`src/rtl/range_encoder_renormalizer.sv`:
```
// rtl/range_encoder_renormalizer.sv - E1/E2/E3 interval renormalizer emitting code and pending bits
// One scaling step per CHECK cycle; resolved bits leave on a single-bit valid/ready stream.
module range_encoder_renormalizer #(
   parameter int PEND_W = 8
) (
   input  logic              clk,
   input  logic              reset,
   input  logic              in_valid,
   output logic              in_ready,
   input  logic [15:0]       low_in,
   input  logic [15:0]       high_in,
   input  logic              flush,
   output logic              bit_valid,
   output logic              bit_out,
   input  logic              bit_ready,
   output logic              norm_valid,
   output logic [15:0]       low_out,
   output logic [15:0]       high_out,
   output logic [PEND_W-1:0] pending_count,
   output logic              overflow_flag,
   output logic              error_flag,
   output logic              flush_done
);

   typedef enum logic [2:0] {
      S_IDLE,
      S_CHECK,
      S_EMIT,
      S_EMIT_PEND,
      S_DONE,
      S_FLUSH
   } state_t;

   localparam logic [PEND_W-1:0] PEND_MAX = '1;
   localparam logic [PEND_W-1:0] PEND_ONE = PEND_W'(1);

   state_t            r_state, w_next;
   logic [15:0]       r_low, r_high, w_low_nx, w_high_nx;
   logic [15:0]       r_low_out, r_high_out;
   logic [PEND_W-1:0] r_pend, w_pend_nx, w_pend_inc;
   logic              r_bit, w_bit_nx;
   logic              r_flushing, w_flushing_nx;
   logic              r_err, w_err_nx;
   logic              r_ovf, w_ovf_nx, w_ovf_inc;
   logic              r_flush_done, w_flush_done_nx;
   logic              w_load_out, w_finish;
   logic              w_bad, w_e1, w_e2, w_e3;
   logic [15:0]       w_low_m4, w_high_m4;

   assign w_bad     = (r_low > r_high);
   assign w_e1      = (r_high < 16'h8000);
   assign w_e2      = (r_low >= 16'h8000);
   assign w_e3      = (r_low >= 16'h4000) && (r_high < 16'hC000);
   assign w_low_m4  = r_low - 16'h4000;
   assign w_high_m4 = r_high - 16'h4000;

   // Saturating pending increment shared by E3 and the flush step.
   assign w_ovf_inc  = (r_pend == PEND_MAX);
   assign w_pend_inc = w_ovf_inc ? r_pend : r_pend + PEND_ONE;

   always_comb begin
      w_next          = r_state;
      w_low_nx        = r_low;
      w_high_nx       = r_high;
      w_pend_nx       = r_pend;
      w_bit_nx        = r_bit;
      w_flushing_nx   = r_flushing;
      w_err_nx        = r_err;
      w_ovf_nx        = r_ovf;
      w_flush_done_nx = 1'b0;
      w_load_out      = 1'b0;
      w_finish        = 1'b0;

      case (r_state)
         S_IDLE: begin
            if (in_valid) begin
               w_low_nx  = low_in;
               w_high_nx = high_in;
               w_next    = S_CHECK;
            end else if (flush) begin
               w_next = S_FLUSH;
            end
         end
         S_CHECK: begin
            if (w_bad) begin
               w_err_nx   = 1'b1;
               w_load_out = 1'b1;
               w_next     = S_DONE;
            end else if (w_e1 || w_e2) begin
               // E1 and E2 share the shift: bit 15 is discarded either way.
               w_bit_nx  = w_e2 && !w_e1;
               w_low_nx  = {r_low[14:0], 1'b0};
               w_high_nx = {r_high[14:0], 1'b1};
               w_next    = S_EMIT;
            end else if (w_e3) begin
               w_pend_nx = w_pend_inc;
               w_ovf_nx  = r_ovf | w_ovf_inc;
               w_low_nx  = {w_low_m4[14:0], 1'b0};
               w_high_nx = {w_high_m4[14:0], 1'b1};
            end else begin
               w_load_out = 1'b1;
               w_next     = S_DONE;
            end
         end
         S_EMIT: begin
            if (bit_ready) begin
               if (r_pend != '0) begin
                  w_next = S_EMIT_PEND;
               end else begin
                  w_finish = 1'b1;
               end
            end
         end
         S_EMIT_PEND: begin
            if (bit_ready) begin
               w_pend_nx = r_pend - PEND_ONE;
               w_finish  = (r_pend == PEND_ONE);
            end
         end
         S_DONE: begin
            w_next = S_IDLE;
         end
         S_FLUSH: begin
            w_pend_nx     = w_pend_inc;
            w_ovf_nx      = r_ovf | w_ovf_inc;
            w_bit_nx      = (r_low >= 16'h4000);
            w_flushing_nx = 1'b1;
            w_next        = S_EMIT;
         end
         default: begin
            w_next = S_IDLE;
         end
      endcase

      if (w_finish) begin
         if (r_flushing) begin
            w_next          = S_IDLE;
            w_flushing_nx   = 1'b0;
            w_flush_done_nx = 1'b1;
            w_pend_nx       = '0;
            w_low_nx        = 16'h0000;
            w_high_nx       = 16'hFFFF;
         end else begin
            w_next = S_CHECK;
         end
      end
   end

   always_ff @(posedge clk or posedge reset) begin
      if (reset) begin
         r_state      <= S_IDLE;
         r_low        <= 16'h0000;
         r_high       <= 16'h0000;
         r_low_out    <= 16'h0000;
         r_high_out   <= 16'h0000;
         r_pend       <= '0;
         r_bit        <= 1'b0;
         r_flushing   <= 1'b0;
         r_err        <= 1'b0;
         r_ovf        <= 1'b0;
         r_flush_done <= 1'b0;
      end else begin
         r_state      <= w_next;
         r_low        <= w_low_nx;
         r_high       <= w_high_nx;
         r_pend       <= w_pend_nx;
         r_bit        <= w_bit_nx;
         r_flushing   <= w_flushing_nx;
         r_err        <= w_err_nx;
         r_ovf        <= w_ovf_nx;
         r_flush_done <= w_flush_done_nx;
         if (w_load_out) begin
            r_low_out  <= r_low;
            r_high_out <= r_high;
         end
      end
   end

   // Gated by reset so in_ready stays low while reset is held.
   assign in_ready      = (r_state == S_IDLE) && !reset;
   assign bit_valid     = (r_state == S_EMIT) || (r_state == S_EMIT_PEND);
   assign bit_out       = bit_valid && ((r_state == S_EMIT_PEND) ? !r_bit : r_bit);
   assign norm_valid    = (r_state == S_DONE);
   assign low_out       = r_low_out;
   assign high_out      = r_high_out;
   assign pending_count = r_pend;
   assign overflow_flag = r_ovf;
   assign error_flag    = r_err;
   assign flush_done    = r_flush_done;

endmodule

```
`config.mk`:
```
export PLATFORM = asap7
export DESIGN_NAME = range_encoder_renormalizer
export DESIGN_NICKNAME = d
export VERILOG_FILES = /design/src/rtl/range_encoder_renormalizer.sv
export SDC_FILE = /design/constraint.sdc
export NUM_CORES = 1
export LEC_CHECK = 0
export ABC_AREA = 1
export BUFFER_PORTS_ARGS = -buffer_cell BUFx2_ASAP7_75t_R
export CORE_ASPECT_RATIO = 0.6
export CORE_UTILIZATION = 45
export CORNER = BC
export CTS_CLUSTER_DIAMETER = 50
export DETAILED_ROUTE_END_ITERATION = 10
export HOLD_SLACK_MARGIN = 3.0
export PLACE_DENSITY = 0.72
export SLEW_MARGIN = 10
export SYNTH_ARGS = -nofsm -noshare
export SYNTH_HDL_FRONTEND = slang
export SYNTH_SLANG_ARGS = --single-unit
export TNS_END_PERCENT = 100
```
`constraint.sdc`:
```
# times in ps, capacitances in fF
create_clock -name clk -period 258 [get_ports clk]
set_input_delay 51.6 -clock clk [delete_from_list [all_inputs] [get_ports clk]]
set_output_delay 51.6 -clock clk [all_outputs]
set_load 10 [all_outputs]
```
`asap7_excerpts/config.mk`:
```
# Some lines of asap7/config.mk
# A value set with ?= is a default, which the design's own settings replace.
export DONT_USE_CELLS          = *x1p*_ASAP7* *xp*_ASAP7*
export DONT_USE_CELLS          += SDF* ICG*
export IO_PLACER_H             ?= M4
export IO_PLACER_V             ?= M5
export MIN_ROUTING_LAYER       ?= M2
export MIN_CLK_ROUTING_LAYER   ?= M4
export MAX_ROUTING_LAYER       ?= M7
```
`asap7_excerpts/tech.lef`:
```
# Some lines of asap7/lef/asap7_tech_1x_201209.lef
LAYER M2
  TYPE ROUTING ;
  DIRECTION HORIZONTAL ;
  WIDTH 0.018 ;
  PITCH 0.045 0.036 ;
END M2
LAYER M3
  TYPE ROUTING ;
  DIRECTION VERTICAL ;
  PITCH 0.036 ;
  WIDTH 0.018 ;
END M3
LAYER M4
  TYPE ROUTING ;
  DIRECTION HORIZONTAL ;
  PITCH 0.048 ;
  WIDTH 0.024 ;
END M4
LAYER M5
  TYPE ROUTING ;
  DIRECTION VERTICAL ;
  PITCH 0.048 ;
  WIDTH 0.024 ;
END M5
LAYER M6
  TYPE ROUTING ;
  DIRECTION HORIZONTAL ;
  PITCH 0.064 ;
  WIDTH 0.032 ;
END M6
LAYER M7
  TYPE ROUTING ;
  DIRECTION VERTICAL ;
  PITCH 0.064 ;
  WIDTH 0.032 ;
  TYPE ROUTING ;
  DIRECTION VERTICAL ;
END M7
# Some lines of asap7/lef/asap7sc7p5t_28_R_1x_220121a.lef
SITE asap7sc7p5t
  CLASS CORE ;
  SIZE 0.054 BY 0.270 ;
END asap7sc7p5t
```
`asap7_excerpts/setRC.tcl`:
```
# Some lines of asap7/setRC.tcl
# kohm/um and fF/um, for estimates until the routed wires are extracted.
set_layer_rc -layer M2 -resistance 4.62311E-02 -capacitance 1.84542E-01
set_layer_rc -layer M3 -resistance 3.63251E-02 -capacitance 1.53955E-01
set_layer_rc -layer M4 -resistance 2.03083E-02 -capacitance 1.89434E-01
set_layer_rc -layer M5 -resistance 1.93005E-02 -capacitance 1.71593E-01
set_layer_rc -layer M6 -resistance 1.18619E-02 -capacitance 1.76146E-01
set_layer_rc -layer M7 -resistance 1.25311E-02 -capacitance 1.47030E-01
set_wire_rc -signal -resistance 3.23151E-02 -capacitance 1.73323E-01
set_wire_rc -clock -resistance 5.13971E-02 -capacitance 1.44549E-01
```
`asap7_excerpts/cells.lib`:
```
/* Parts of the Liberty data used for synthesis and timing (excerpt, values as in the source).
   Cells: for some kinds of gate, the type with the most instances after synthesis of the first run.
   It also covers part of the worst setup path after synthesis of the first run. Delay tables are
   given for some arcs of that path, cut to the rows and columns near its slews and loads. Where
   several tables fit an arc's edges, the slowest sets its delay; tables that set no delay on this
   path are left out. Units and nominal conditions, the same in each file, are given once.
   Everything else is left out. */
/* asap7/lib/NLDM/asap7sc7p5t_INVBUF_RVT_FF_nldm_220122.lib.gz */
library (asap7sc7p5t_INVBUF_RVT_FF_nldm_211120) {
  delay_model : table_lookup;
  capacitive_load_unit (1,ff);
  leakage_power_unit : "1pW";
  time_unit : "1ps";
  voltage_unit : "1V";
  input_threshold_pct_fall : 50;
  input_threshold_pct_rise : 50;
  nom_temperature : 0;
  nom_voltage : 0.77;
  output_threshold_pct_fall : 50;
  output_threshold_pct_rise : 50;
  slew_lower_threshold_pct_fall : 10;
  slew_lower_threshold_pct_rise : 10;
  slew_upper_threshold_pct_fall : 90;
  slew_upper_threshold_pct_rise : 90;
  operating_conditions (PVT_0P77V_0C) {
    process : 1;
    temperature : 0;
    voltage : 0.77;
  }
  lu_table_template (delay_template_7x7_x1) {
    variable_1 : input_net_transition;
    variable_2 : total_output_net_capacitance;
  }
  cell (BUFx6f_ASAP7_75t_R) {
    area : 0.1458;
    pin (Y) {
      direction : output;
      function : "A";
      max_capacitance : 184.32;
      timing () {
        related_pin : "A";
        timing_sense : positive_unate;
        timing_type : combinational;
        cell_rise (delay_template_7x7_x1) {
          index_1 ("20, 40, 80");
          index_2 ("2.88, 5.76, 11.52, 23.04");
          values ( \
            "15.2904, 17.0001, 19.9247, 25.3504", \
            "18.7636, 20.5212, 23.5191, 28.9429", \
            "23.2679, 25.1298, 28.2278, 33.6601" \
          );
        }
      }
    }
    pin (A) {
      direction : input;
      capacitance : 1.33316;
    }
  }
  cell (INVx1_ASAP7_75t_R) {
    area : 0.04374;
    leakage_power () {
      value : 32.6162;
    }
    pin (Y) {
      direction : output;
      function : "!A";
      max_capacitance : 46.08;
    }
    pin (A) {
      direction : input;
      capacitance : 0.683716;
    }
  }
}
/* asap7/lib/NLDM/asap7sc7p5t_OA_RVT_FF_nldm_211120.lib.gz */
library (asap7sc7p5t_OA_RVT_FF_nldm_211120) {
  lu_table_template (delay_template_7x7_x1) {
    variable_1 : input_net_transition;
    variable_2 : total_output_net_capacitance;
  }
  cell (OAI21x1_ASAP7_75t_R) {
    area : 0.11664;
    pin (Y) {
      direction : output;
      function : "(!A1 * !A2) + (!B)";
      max_capacitance : 46.08;
      timing () {
        related_pin : "B";
        timing_sense : negative_unate;
        timing_type : combinational;
        when : "(!A1 * A2)";
        cell_rise (delay_template_7x7_x1) {
          index_1 ("10, 20");
          index_2 ("0.72, 1.44");
          values ( \
            "5.77036, 7.0775", \
            "7.50921, 9.28714" \
          );
        }
      }
    }
    pin (A1) {
      direction : input;
      capacitance : 1.23921;
    }
    pin (A2) {
      direction : input;
      capacitance : 1.07892;
    }
    pin (B) {
      direction : input;
      capacitance : 1.37889;
    }
  }
}
/* asap7/lib/NLDM/asap7sc7p5t_SIMPLE_RVT_FF_nldm_211120.lib.gz */
library (asap7sc7p5t_SIMPLE_RVT_FF_nldm_250407) {
  lu_table_template (delay_template_7x7) {
    variable_1 : input_net_transition;
    variable_2 : total_output_net_capacitance;
  }
  cell (NAND2x1_ASAP7_75t_R) {
    area : 0.08748;
    cell_leakage_power : 73.0228;
    leakage_power () {
      value : 73.0228;
    }
    pin (Y) {
      direction : output;
      function : "(!A) + (!B)";
      max_capacitance : 46.08;
    }
    pin (A) {
      direction : input;
      capacitance : 1.07898;
    }
    pin (B) {
      direction : input;
      capacitance : 1.08055;
    }
  }
  cell (NOR2x2_ASAP7_75t_R) {
    area : 0.1458;
    pin (Y) {
      direction : output;
      function : "(!A * !B)";
      max_capacitance : 92.16;
      timing () {
        related_pin : "A";
        timing_sense : negative_unate;
        timing_type : combinational;
        cell_fall (delay_template_7x7) {
          index_1 ("10, 20");
          index_2 ("2.88, 5.76, 11.52");
          values ( \
            "10.2645, 13.7471, 20.5541", \
            "13.02, 16.8879, 23.7455" \
          );
        }
      }
    }
    pin (A) {
      direction : input;
      capacitance : 2.10831;
    }
    pin (B) {
      direction : input;
      capacitance : 2.22658;
    }
  }
  cell (XNOR2x1_ASAP7_75t_R) {
    area : 0.17496;
    pin (Y) {
      direction : output;
      function : "(A * B) + (!A * !B)";
      max_capacitance : 46.08;
      timing () {
        related_pin : "B";
        timing_sense : positive_unate;
        timing_type : combinational;
        when : "A";
        cell_fall (delay_template_7x7) {
          index_1 ("40, 80");
          index_2 ("1.44, 2.88, 5.76");
          values ( \
            "23.4853, 26.6843, 32.6886", \
            "29.4802, 32.7527, 38.7506" \
          );
        }
      }
    }
    pin (A) {
      direction : input;
      capacitance : 1.68122;
    }
    pin (B) {
      direction : input;
      capacitance : 1.69924;
    }
  }
}
/* asap7/lib/NLDM/asap7sc7p5t_SEQ_RVT_FF_nldm_220123.lib */
library (asap7sc7p5t_SEQ_RVT_FF_nldm_220123) {
  cell (DFFASRHQNx1_ASAP7_75t_R) {
    area : 0.37908;
    leakage_power () {
      value : 190.671;
    }
    pin (QN) {
      direction : output;
      function : "IQN";
      max_capacitance : 46.08;
    }
    pin (CLK) {
      direction : input;
      capacitance : 0.503152;
    }
    pin (D) {
      direction : input;
      capacitance : 0.623429;
    }
    pin (RESETN) {
      direction : input;
      capacitance : 0.802909;
    }
    pin (SETN) {
      direction : input;
      capacitance : 1.16446;
    }
    ff (IQN,IQNN) {
      clear : "!SETN";
      clocked_on : "CLK";
      next_state : "!D";
      preset : "!RESETN";
    }
  }
}
```
# The excerpt's cells in the synthesized netlist of the first run
synth_cell_usage:
  columns: ["cell_type", "n", "total_area_um2"]
  rows:
  - ["INVx1", 95, 4.155]
  - ["NAND2x1", 92, 8.048]
  - ["DFFASRHQNx1", 80, 30.326]
  - ["OAI21x1", 59, 6.882]
  - ["NOR2x2", 4, 0.583]
  - ["XNOR2x1", 3, 0.525]
  - ["BUFx6f", 3, 0.437]
  - ["other types (27)", 258, 28.066]
  - ["all cells", 594, 79.024]

# Cell delays on the worst setup path before layout of the first run
# No wires, ideal clock.
synth_path_start:
  path_type: "register to register"
  launch_clock_arrival_ps: 0.0
synth_arcs:
  columns: ["cell_type", "arc", "edge_in_out", "input_transition_ps", "output_load_fF", "arc_delay_ps"]
  rows:
  - ["DFFASRHQNx1", "CLK to QN", "rise to fall", 0.0, 6.58, 57.1]
  - ["XNOR2x1", "B to Y", "fall to fall", 44.2, 2.04, 25.4]
  - ["NAND2x2", "A to Y", "fall to rise", 19.5, 3.28, 15.1]
  - ["NOR2x2", "A to Y", "rise to fall", 17.4, 3.28, 12.8]
  - ["NAND2x2", "A to Y", "fall to rise", 14.7, 3.80, 14.2]
  - ["INVx2", "A to Y", "rise to fall", 17.8, 2.04, 7.8]
  - ["NAND2x2", "A to Y", "fall to rise", 9.2, 2.60, 10.7]
  - ["OAI21x1", "B to Y", "rise to fall", 13.3, 6.15, 20.0]
  - ["AOI21x1", "A2 to Y", "fall to rise", 32.0, 3.18, 19.8]
  - ["BUFx6f", "A to Y", "rise to rise", 31.2, 10.54, 21.4]
  - ["BUFx4f", "A to Y", "rise to rise", 14.5, 10.79, 20.9]
  - ["NAND2x1", "B to Y", "rise to fall", 19.3, 1.38, 9.6]
  - ["OAI21x1", "B to Y", "fall to rise", 13.4, 0.62, 6.2]
synth_path_end:
  t_arrival_ps: 241.1
  t_required_ps: 242.7
  setup_slack_ps: 1.7

==> results of run 1 <==
synthesized netlist by cell type (3+ instances only):
master       count
AO32x1          18
NAND3x1         14
OAI21x1         59
OA21x2          12
BUFx4f           3
BUFx2           15
XNOR2x1          3
BUFx3            4
NOR2x2           4
NOR2x1          36
INVx2            7
XNOR2x2         11
AND2x2          10
NAND2x1         92
AOI21x1         59
AO21x1          25
AO221x1          4
INVx1           95
AND3x1          12
AOI22x1         14
NAND2x2          3
DFFASRHQNx1     80
BUFx6f           3
sequential cells by signal, indices dropped and copies added (netlist names):
| signal | cells |
|---|---|
| high_out | 16 |
| overflow_flag | 1 |
| pending_count | 8 |
| error_flag | 1 |
| r_flushing | 1 |
| r_state | 3 |
| r_high | 16 |
| r_low | 16 |
| low_out | 16 |
| r_bit | 1 |
| flush_done | 1 |
through the flow:
step	util	TNS, ps	hold slack (ps)	area [sq um]	power [uW]
after floorplan	-	0	36.0	82.5	3410
after global placement	0.549	0	37.7	93.6	3910
after detailed placement	0.549	0	38.3	93.6	3950
after CTS	0.559	0	16.7	95.3	4260
after global routing	0.566	-1.24	16.3	96.4	4470
final	0.566	0	18.3	96.4	4320
logic make-up (layout without fill, tap and decap cells):
group / count (synthesis) / count (layout)
xor gates and xnor gates: 15 / 15
DFF: 80 / 80
AOI/OAI and AO/OA: 193 / 193
buffers and inverters: 128 / 268
other: 1 / 80
and+or+nand+nor: 177 / 177
worst max-delay path: stages, from the launching register on:
cell and delay (ps):
DFFASRHQNx1 55, XNOR2x2 32, AND3x1 13, NAND2x1 12
NOR2x1 14, NAND2x2 12, OAI21x1 12, AOI21x1 20
BUFx10 27, NAND2x1 18, NAND2x1 14
cells in the final DEF, fill, tap and decap left out, types with 6 or more instances in the layout:
master,instances
BUFx3,59
BUFx2,86
AO32x1,18
NAND3x1,14
AND2x2,10
OAI21x1,59
TIEHIx1,80
INVx1,94
OA21x2,12
AND3x1,12
NAND2x1,92
XNOR2x2,11
AOI22x1,14
NOR2x1,36
BUFx4,9
DFFASRHQNx1,80
AOI21x1,59
BUFx6f,6
INVx2,8
AO21x1,25
cell type report:
type                            instances  area [sq um]
Tie cell                               80          3.50
Fill cell                             922          74.1
Clock inverter                          2         0.146
Sequential cell                        80          30.3
Timing Repair Buffer                  149          12.3
Clock buffer                           14          1.55
Multi-Input combinational cell        385          41.8
Inverter                              103          4.65
Tap cell                               74          2.16
path summary, 6_finish.rpt:
kind / cells after the start / slack [ps] / startpoint / to
max: 10 / 0.7 / r_low[3]$_DFF_PP0_ / r_high[12]$_DFF_PP0_
min: 3 / 18 / low_in[0] / r_low[0]$_DFF_PP0_
max reg2reg: 10 / 0.7 / r_low[3]$_DFF_PP0_ / r_high[12]$_DFF_PP0_
min reg2reg: 1 / 38 / error_flag$_DFFE_PP0P_ / error_flag$_DFFE_PP0P_
max in group asynchronous: 3 / 167 / reset / high_out[10]$_DFFE_PP0P_
min in group asynchronous: 2 / 19 / reset / r_flushing$_DFF_PP0_
routing by layer:
metal,track usage,part of all wire
M3,0.169,0.45
M5,0.0215,0.029
M2,0.235,0.39
M4,0.0312,0.13
M7,0,0
M6,0,0
power by group through the flow:
stage	Combinational (uW)	Clock, uW	Sequential, uW
detailed placement	2980	0	964
global route	3180	325	962
CTS	2990	310	952
global placement	2950	0	959
finish	3060	308	949
floorplan	2450	0	963
repair_timing:
| action | CTS | global route |
|---|---|---|
| setup endpoints to repair | 0 | 23 |
| setup buffers | 0 | 11 |
| gates resized for setup | 0 | 1 |
==> impl_metrics.xml, run 1 <==
<?xml version="1.0" encoding="UTF-8"?>
<metrics>
  <group name="clock_tree">
    <metric name="cts-buffers-inserted" unit="">9</metric>
    <metric name="tritoncts" unit="">built</metric>
    <metric name="cts.htree.levels" unit="">3</metric>
    <metric name="clk_transition_reported_paths" unit="ps">19</metric>
    <metric name="clock_tree.buffer_depth" unit="">2</metric>
    <metric name="hold_buffers" unit="">0</metric>
    <metric name="worstSkewPairLatency" unit="ps">49</metric>
    <metric name="root_buffer" unit="">BUFx4</metric>
    <metric name="clkSinkCount" unit="">80</metric>
  </group>
  <group name="power">
    <metric name="power.static_leakage" unit="uW">0.0484</metric>
    <metric name="power.share.sequential" unit="">0.220</metric>
    <metric name="switching_share" unit="">0.531</metric>
    <metric name="total_net_switching_power" unit="uW">2290</metric>
    <metric name="powerDensity" unit="mW/mm^2">44800</metric>
    <metric name="p_clk_frac" unit="">0.071</metric>
    <metric name="ir_drop" unit="uV">10900</metric>
    <metric name="p_int" unit="uW">2030</metric>
    <metric name="p_comb_frac" unit="">0.709</metric>
  </group>
  <group name="floorplanning">
    <metric name="std_cell_rows" unit="">37</metric>
    <metric name="die_h" unit="microns">12.3</metric>
    <metric name="core" unit="sq um">170</metric>
    <metric name="io_pins" unit="">84</metric>
    <metric name="effective_utilization_at_floorplan" unit="">0.464</metric>
    <metric name="full_die_area" unit="sq um">234</metric>
    <metric name="chipWidth" unit="microns">19.1</metric>
  </group>
  <group name="placement">
    <metric name="numPortBuffers" unit="">83</metric>
    <metric name="dpl.cell_count" unit="">860</metric>
    <metric name="pre_cts_slack" unit="ps">9.64</metric>
    <metric name="gp_routability_congestion" unit="">0.569</metric>
    <metric name="dp.final_hpwl" unit="microns">1380</metric>
  </group>
  <group name="synth">
    <metric name="postSynthAreaPerCell" unit="sq um">0.133</metric>
    <metric name="seq_area_frac_synth" unit="">0.384</metric>
    <metric name="synth_xor_xnor_area_share" unit="">0.0310</metric>
    <metric name="synth_comb_area_leader" unit="">compound AO/OA/AOI/OAI gates</metric>
    <metric name="synth-seq-cells" unit="">80</metric>
    <metric name="yosys.area_share.simple" unit="">0.217</metric>
    <metric name="synth_flop_cell" unit="">DFFASRHQNx1</metric>
    <metric name="synth_cell_type_count" unit="">34</metric>
    <metric name="post_synth_main_area_contributors" unit="">DFFASRHQNx1, NAND2x1, AOI21x1</metric>
    <metric name="netlist.area_leader.share" unit="">0.384</metric>
    <metric name="syn-cell-area" unit="sq um">79.0</metric>
    <metric name="post-synth-top-area-cell" unit="">DFFASRHQNx1</metric>
    <metric name="yosys_warnings" unit="">1</metric>
    <metric name="proportion_of_synthesized_flip_flops_having_asynchronous_set_or_reset" unit="">1.00</metric>
    <metric name="synth-compound-area-share" unit="">0.281</metric>
    <metric name="yosys.area_share.adder" unit="">0</metric>
    <metric name="postSynthCellCount" unit="">594</metric>
  </group>
  <group name="setup_path">
    <metric name="worst_setup_path_start_kind" unit="">flip-flop</metric>
    <metric name="cp_data_arrival_time" unit="ps">292</metric>
    <metric name="crit_required" unit="ps">293</metric>
    <metric name="setup.worst_path.end_class" unit="">flip-flop</metric>
    <metric name="critical_path_class" unit="">flip-flop to flip-flop</metric>
    <metric name="worst-path-max-fanout" unit="">30</metric>
  </group>
  <group name="layout">
    <metric name="layout.nets" unit="">845</metric>
    <metric name="instances_no_fill" unit="">887</metric>
    <metric name="final_layout_size_suffix_gt1_frac" unit="">0.268</metric>
    <metric name="antenna_cells" unit="">0</metric>
    <metric name="syn2layout_area_growth" unit="%">22.0</metric>
  </group>
  <group name="global_route">
    <metric name="grt_remaining_overflow" unit="">0</metric>
    <metric name="grt_pass1_vias" unit="">5628</metric>
    <metric name="grt_pass1_wl" unit="microns">2820</metric>
    <metric name="grtUsageTotal" unit="">0.0928</metric>
    <metric name="largest_net_degree_at_the_start_of_global_routing" unit="">37</metric>
  </group>
  <group name="timing">
    <metric name="finalSetupViolCount" unit="">0</metric>
    <metric name="fmaxAchievable" unit="MHz">3890</metric>
    <metric name="final.period_utilization" unit="">0.997</metric>
    <metric name="timing.final.ws_setup" unit="ps">0.656</metric>
    <metric name="grt_setup_unrepaired" unit="">true</metric>
    <metric name="finalHoldViolCount" unit="">0</metric>
    <metric name="final_period_minus_worst_setup_slack" unit="ps">257</metric>
    <metric name="pins_over_slew_limit" unit="">0</metric>
    <metric name="post_route_clock_skew" unit="ps">3.57</metric>
    <metric name="timing.slew.headroom" unit="">0.708</metric>
    <metric name="tightest_slew" unit="ps">93.3</metric>
  </group>
  <group name="detailed_routing">
    <metric name="remaining_drc_errors" unit="">0</metric>
    <metric name="drt_first_iter_violations" unit="">187</metric>
    <metric name="routed_wire_length_per_instance" unit="microns">1.98</metric>
    <metric name="antenna_violating_nets_post_route" unit="">0</metric>
    <metric name="routed_wl" unit="microns">1760</metric>
    <metric name="count_of_vias_placed_by_the_detailed_router" unit="">6171</metric>
    <metric name="route.detailed.vias_per_inst" unit="">6.96</metric>
    <metric name="m4_wirelength" unit="microns">224</metric>
    <metric name="m3WireLength" unit="microns">790</metric>
    <metric name="route.layer.m2.wl" unit="microns">692</metric>
    <metric name="dr.pass1.iters" unit="">4</metric>
  </group>
  <group name="flow_run">
    <metric name="drv_cap" unit="">0</metric>
  </group>
  <group name="min_path">
    <metric name="hold_class" unit="">primary input to flip-flop</metric>
  </group>
  <group name="outcome">
    <metric name="result_of_the_run" unit="">complete, no violations</metric>
  </group>
</metrics>
Note: power is estimated with default switching activity, not from simulation.
==> run 2: changes to the inputs <==
CORE_UTILIZATION = 30   (was 45)
PLACE_DENSITY = 0.54   (was 0.72)
==> impl_metrics.xml, run 2 (synthesis gave the netlist of run 1 again) <==
<?xml version="1.0" encoding="UTF-8"?>
<metrics>
  <group name="min_path">
    <metric name="hold_class" unit="">primary input to flip-flop</metric>
  </group>
  <group name="global_route">
    <metric name="grt_pass1_wl" unit="microns">2920</metric>
    <metric name="grt_remaining_overflow" unit="">0</metric>
    <metric name="largest_net_degree_at_the_start_of_global_routing" unit="">81</metric>
    <metric name="grtUsageTotal" unit="">0.0705</metric>
    <metric name="grt_pass1_vias" unit="">5366</metric>
  </group>
  <group name="power">
    <metric name="p_int" unit="uW">2080</metric>
    <metric name="ir_drop" unit="uV">8590</metric>
    <metric name="p_clk_frac" unit="">0.065</metric>
    <metric name="switching_share" unit="">0.528</metric>
    <metric name="powerDensity" unit="mW/mm^2">44900</metric>
    <metric name="fin_total_pwr" unit="uW">4410</metric>
    <metric name="total_net_switching_power" unit="uW">2330</metric>
    <metric name="power.share.sequential" unit="">0.218</metric>
    <metric name="power.static_leakage" unit="uW">0.0501</metric>
    <metric name="p_comb_frac" unit="">0.717</metric>
  </group>
  <group name="layout">
    <metric name="layout.nets" unit="">853</metric>
    <metric name="antenna_cells" unit="">0</metric>
    <metric name="instances_no_fill" unit="">911</metric>
    <metric name="syn2layout_area_growth" unit="%">24.3</metric>
    <metric name="commonest_non_fill_non_tap_cell_in_the_layout" unit="">INVx1</metric>
    <metric name="final_cell_area" unit="sq um">98.2</metric>
    <metric name="most-common-layout-cells" unit="">INVx1, NAND2x1, BUFx2</metric>
    <metric name="final_layout_size_suffix_gt1_frac" unit="">0.276</metric>
  </group>
  <group name="detailed_routing">
    <metric name="drt_first_iter_violations" unit="">136</metric>
    <metric name="route.detailed.vias_per_inst" unit="">6.73</metric>
    <metric name="count_of_vias_placed_by_the_detailed_router" unit="">6129</metric>
    <metric name="routed_wire_length_per_instance" unit="microns">2.15</metric>
    <metric name="routed_wl" unit="microns">1960</metric>
    <metric name="antenna_violating_nets_post_route" unit="">0</metric>
    <metric name="dr.pass1.iters" unit="">4</metric>
    <metric name="remaining_drc_errors" unit="">0</metric>
  </group>
  <group name="placement">
    <metric name="gp_routability_congestion" unit="">0.574</metric>
    <metric name="dpl_cell_area" unit="sq um">94.5</metric>
    <metric name="pre_cts_slack" unit="ps">5.37</metric>
    <metric name="dp.final_hpwl" unit="microns">1450</metric>
    <metric name="dpl.cell_count" unit="">880</metric>
    <metric name="numPortBuffers" unit="">83</metric>
  </group>
  <group name="flow_run">
    <metric name="drv_cap" unit="">0</metric>
  </group>
  <group name="clock_tree">
    <metric name="cts-buffers-inserted" unit="">9</metric>
    <metric name="root_buffer" unit="">BUFx4</metric>
    <metric name="hold_buffers" unit="">0</metric>
    <metric name="clk_transition_reported_paths" unit="ps">19</metric>
    <metric name="clkSinkCount" unit="">80</metric>
    <metric name="worstSkewPairLatency" unit="ps">50</metric>
    <metric name="cts.htree.levels" unit="">3</metric>
    <metric name="tritoncts" unit="">built</metric>
    <metric name="clock_tree.buffer_depth" unit="">2</metric>
  </group>
  <group name="floorplanning">
    <metric name="die_h" unit="microns">14.6</metric>
    <metric name="full_die_area" unit="sq um">334</metric>
    <metric name="effective_utilization_at_floorplan" unit="">0.304</metric>
    <metric name="core" unit="sq um">260</metric>
    <metric name="chipWidth" unit="microns">23.0</metric>
    <metric name="io_pins" unit="">84</metric>
    <metric name="std_cell_rows" unit="">46</metric>
  </group>
  <group name="setup_path">
    <metric name="critical_path_class" unit="">flip-flop to flip-flop</metric>
    <metric name="setup.worst_path.end_class" unit="">flip-flop</metric>
    <metric name="cp_data_arrival_time" unit="ps">287</metric>
    <metric name="crit_required" unit="ps">292</metric>
    <metric name="worst_setup_path_start_kind" unit="">flip-flop</metric>
    <metric name="worst-path-max-fanout" unit="">13</metric>
  </group>
  <group name="timing">
    <metric name="finalSetupTns" unit="ps">0</metric>
    <metric name="final.period_utilization" unit="">0.977</metric>
    <metric name="pins_over_slew_limit" unit="">0</metric>
    <metric name="finalSetupViolCount" unit="">0</metric>
    <metric name="finalHoldViolCount" unit="">0</metric>
    <metric name="tightest_slew" unit="ps">148</metric>
    <metric name="timing.slew.headroom" unit="">0.536</metric>
    <metric name="timing.final.ws_setup" unit="ps">5.87</metric>
    <metric name="grt_setup_unrepaired" unit="">false</metric>
    <metric name="final_period_minus_worst_setup_slack" unit="ps">252</metric>
    <metric name="fmaxAchievable" unit="MHz">3970</metric>
    <metric name="post_route_clock_skew" unit="ps">4.09</metric>
  </group>
  <group name="outcome">
    <metric name="result_of_the_run" unit="">complete, no violations</metric>
  </group>
</metrics>
-- run 2: changes by cell type in the layout (fill, tap and decap cells not counted) --
cell | before | now
BUFx10 | 1 | 0
NAND2x2 | 3 | 5
NAND2x1 | 92 | 90
BUFx24 | 0 | 1
BUFx16f | 0 | 2
BUFx8 | 1 | 0
BUFx2 | 86 | 84
BUFx3 | 59 | 65
INVx3 | 3 | 4
-- run 2: worst paths after layout --
check	from	end	slack, ps	cells after the start
min in group asynchronous	reset	pending_count[3]$_DFF_PP0_	22	3
max	r_high[13]$_DFF_PP0_	r_low[13]$_DFF_PP0_	6	12
min reg2reg	error_flag$_DFFE_PP0P_	error_flag$_DFFE_PP0P_	37	1
max reg2reg	r_high[13]$_DFF_PP0_	r_low[13]$_DFF_PP0_	6	12
max in group asynchronous	reset	r_high[4]$_DFF_PP0_	186	3
min	low_in[0]	r_low[0]$_DFF_PP0_	20	3
-- run 2: final cells by class --
type | count | area (sq um)
clock buffer | 11 | 1.22
clock inverter | 3 | 0.219
fill | 1351 | 161
inverter | 103 | 4.65
multi-input combinational | 385 | 41.9
sequential | 80 | 30.3
tap | 92 | 2.68
tie | 80 | 3.50
timing repair buffer | 157 | 13.7
-- run 2: worst max-delay path, cell delays in order (launching register included) --
cell and delay (ps):
DFFASRHQNx1 48, XNOR2x2 30, NAND2x1 16, NOR2x2 13
NAND2x2 15, INVx2 8, NAND2x2 11, OAI21x1 12
AOI21x1 19, BUFx6f 17, BUFx24 17, AOI21x1 11
AOI21x1 10
-- run 2: through the flow --
step            util  hold slack (ps)
3_5_place_dp   0.364             37.2
3_3_place_gp   0.364             37.3
5_1_grt        0.378             16.5
6_report       0.378             19.5
4_1_cts        0.370             16.2
2_1_floorplan      -             36.0
-- run 2: per-layer routing --
metal  track usage  part of all wire  up-vias  routed length [microns]
M7               0                 0        -                        0
M6               0                 0        0                        0
M5          0.0185             0.030        0                       58
M4          0.0244             0.092       73                      181
M3           0.115              0.41      355                      807
M2           0.189              0.47     3404                      914
M1               -                 -     2297                        -
-- run 2: what timing repair did --
| item | in CTS | in global routing |
|---|---|---|
| pin swaps | 0 | 2 |
| setup buffers | 2 | 13 |
| setup endpoints to repair | 1 | 39 |
| resized for setup | 0 | 2 |
| gates cloned | 0 | 2 |
-- run 2: power groups by stage --
stage	clock network, uW	registers [uW]	logic [uW]
after floorplan	0	963	2450
after global placement	0	979	3010
after detailed placement	0	979	3010
after CTS	294	964	3030
after global routing	309	975	3290
final	287	961	3160
==> run 3: changes to the inputs <==
CORE_UTILIZATION = 40   (was 30)
PLACE_DENSITY = 0.66   (was 0.54)
==> impl_metrics.xml, run 3 (synthesis gave the netlist of run 1 again) <==
<?xml version="1.0" encoding="UTF-8"?>
<metrics>
  <group name="placement">
    <metric name="numPortBuffers" unit="">83</metric>
    <metric name="dp.final_hpwl" unit="microns">1360</metric>
    <metric name="dpl.cell_count" unit="">863</metric>
    <metric name="dpl_cell_area" unit="sq um">93.8</metric>
    <metric name="gp_routability_congestion" unit="">0.566</metric>
  </group>
  <group name="power">
    <metric name="p_int" unit="uW">2110</metric>
    <metric name="switching_share" unit="">0.523</metric>
    <metric name="powerDensity" unit="mW/mm^2">45100</metric>
    <metric name="power.static_leakage" unit="uW">0.0504</metric>
    <metric name="ir_drop" unit="uV">11300</metric>
    <metric name="total_net_switching_power" unit="uW">2310</metric>
    <metric name="power.share.sequential" unit="">0.213</metric>
    <metric name="fin_total_pwr" unit="uW">4430</metric>
    <metric name="p_comb_frac" unit="">0.717</metric>
    <metric name="p_clk_frac" unit="">0.071</metric>
  </group>
  <group name="floorplanning">
    <metric name="chipWidth" unit="microns">20.1</metric>
    <metric name="std_cell_rows" unit="">40</metric>
    <metric name="die_h" unit="microns">12.9</metric>
    <metric name="core" unit="sq um">195</metric>
    <metric name="effective_utilization_at_floorplan" unit="">0.404</metric>
    <metric name="full_die_area" unit="sq um">260</metric>
    <metric name="io_pins" unit="">84</metric>
  </group>
  <group name="timing">
    <metric name="timing.slew.headroom" unit="">0.715</metric>
    <metric name="final_period_minus_worst_setup_slack" unit="ps">251</metric>
    <metric name="post_route_clock_skew" unit="ps">3.73</metric>
    <metric name="fmaxAchievable" unit="MHz">3990</metric>
    <metric name="finalSetupTns" unit="ps">0</metric>
    <metric name="finalHoldViolCount" unit="">0</metric>
    <metric name="pins_over_slew_limit" unit="">0</metric>
    <metric name="final.period_utilization" unit="">0.972</metric>
    <metric name="tightest_slew" unit="ps">91.2</metric>
    <metric name="finalSetupViolCount" unit="">0</metric>
  </group>
  <group name="detailed_routing">
    <metric name="dr.pass1.iters" unit="">3</metric>
    <metric name="remaining_drc_errors" unit="">0</metric>
    <metric name="count_of_vias_placed_by_the_detailed_router" unit="">6044</metric>
    <metric name="route.detailed.vias_per_inst" unit="">6.73</metric>
    <metric name="drt_first_iter_violations" unit="">129</metric>
    <metric name="antenna_violating_nets_post_route" unit="">0</metric>
    <metric name="routed_wire_length_per_instance" unit="microns">1.99</metric>
    <metric name="routed_wl" unit="microns">1790</metric>
  </group>
  <group name="global_route">
    <metric name="grtUsageTotal" unit="">0.0846</metric>
    <metric name="grt_pass1_wl" unit="microns">2840</metric>
    <metric name="grt_remaining_overflow" unit="">0</metric>
    <metric name="largest_net_degree_at_the_start_of_global_routing" unit="">54</metric>
    <metric name="grt_pass1_vias" unit="">5653</metric>
  </group>
  <group name="setup_path">
    <metric name="critical_path_class" unit="">flip-flop to flip-flop</metric>
    <metric name="reg2reg_depth" unit="">7</metric>
    <metric name="r2r-end" unit="">r_low[14]$_DFF_PP0_</metric>
    <metric name="regToRegSetupSlack" unit="ps">7</metric>
    <metric name="cp_data_arrival_time" unit="ps">284</metric>
    <metric name="r2r-start" unit="">r_state[1]$_DFFE_PP0P_</metric>
    <metric name="crit_required" unit="ps">291</metric>
    <metric name="setup.worst_path.start" unit="">r_state[1]$_DFFE_PP0P_</metric>
    <metric name="cp-endpoint" unit="">r_low[14]$_DFF_PP0_</metric>
    <metric name="worst-path-max-fanout" unit="">19</metric>
    <metric name="worst_setup_path_start_kind" unit="">flip-flop</metric>
    <metric name="setup.worst_path.end_class" unit="">flip-flop</metric>
  </group>
  <group name="min_path">
    <metric name="hold_class" unit="">primary input to async pin</metric>
  </group>
  <group name="layout">
    <metric name="layout.nets" unit="">851</metric>
    <metric name="antenna_cells" unit="">0</metric>
    <metric name="final_layout_size_suffix_gt1_frac" unit="">0.279</metric>
    <metric name="instances_no_fill" unit="">898</metric>
    <metric name="most-common-layout-cells" unit="">INVx1, NAND2x1, BUFx2</metric>
    <metric name="commonest_non_fill_non_tap_cell_in_the_layout" unit="">INVx1</metric>
    <metric name="syn2layout_area_growth" unit="%">24.3</metric>
    <metric name="final_cell_area" unit="sq um">98.2</metric>
    <metric name="fin_util" unit="">0.503</metric>
  </group>
  <group name="flow_run">
    <metric name="drv_cap" unit="">0</metric>
  </group>
  <group name="clock_tree">
    <metric name="tritoncts" unit="">built</metric>
    <metric name="clock_tree.buffer_depth" unit="">2</metric>
    <metric name="worstSkewPairLatency" unit="ps">49</metric>
    <metric name="clk_transition_reported_paths" unit="ps">18</metric>
    <metric name="cts-buffers-inserted" unit="">9</metric>
    <metric name="root_buffer" unit="">BUFx4</metric>
    <metric name="clkSinkCount" unit="">80</metric>
    <metric name="hold_buffers" unit="">0</metric>
    <metric name="cts.htree.levels" unit="">3</metric>
  </group>
  <group name="outcome">
    <metric name="result_of_the_run" unit="">complete, no violations</metric>
  </group>
</metrics>
-- run 3: cell types whose count changed in the layout (fill, tap and decap cells not counted) --
cell     delta
NAND2x2     +3
BUFx8       +3
INVx3       -1
BUFx3       -3
NAND2x1     -3
-- run 3: how the worst min path moves through the flow --
stage | from | to | slack (ps) | depth (start not counted)
finish | reset | pending_count[0]$_DFF_PP0_ | 14 | 2
global placement | error_flag$_DFFE_PP0P_ | error_flag$_DFFE_PP0P_ | 38 | 1
global route | reset | pending_count[0]$_DFF_PP0_ | 11 | 2
floorplan | error_flag$_DFFE_PP0P_ | error_flag$_DFFE_PP0P_ | 36 | 1
CTS | reset | pending_count[0]$_DFF_PP0_ | 12 | 2
detailed placement | error_flag$_DFFE_PP0P_ | error_flag$_DFFE_PP0P_ | 38 | 1
-- run 3: what timing repair did --
item / CTS / global route
gates cloned: 0 / 3
pin swaps: 0 / 10
setup buffers: 2 / 15
hold endpoints to repair: 0 / 0
resized for setup: 0 / 5
endpoints found under the setup margin: 1 / 50
-- run 3: power by group through the flow --
stage / clock (uW) / sequential, uW / combinational, uW
finish: 314 / 941 / 3170
CTS: 320 / 946 / 3010
global placement: 0 / 960 / 2970
floorplan: 0 / 963 / 2450
detailed placement: 0 / 962 / 2990
global route: 335 / 956 / 3300
-- run 3: stage by stage --
step	hold slack (ps)	setup slack (ps)
global placement	37.7	10.6
global route	11.0	-2.53
detailed placement	37.8	4.08
finish	13.7	7.17
CTS	12.0	0.941
floorplan	36.0	1.66
-- run 3: critical path, stage by stage (launching register included) --
cell         delay [ps]
DFFASRHQNx1          46
INVx1                16
AND3x2               34
INVx3                12
AO21x1               25
NAND3x2              26
NOR2x2               44
AOI21x1              21
-- run 3: final cells by class --
class / instances / area (sq um)
fillers: 1002 / 97.2
multi-input cells: 385 / 42.1
clock buffers: 13 / 1.57
inverters: 103 / 4.65
flip-flops and latches: 80 / 30.3
tie cells: 80 / 3.50
well taps: 80 / 2.33
clock inverters: 2 / 0.146
repair buffers: 155 / 13.6
-- run 3: routing by layer --
metal	track usage	vias up	wire, microns
M1	-	2295	-
M2	0.212	3323	737
M3	0.154	362	802
M4	0.0297	62	198
M5	0.0202	2	48
M6	0	0	0
M7	0	-	0
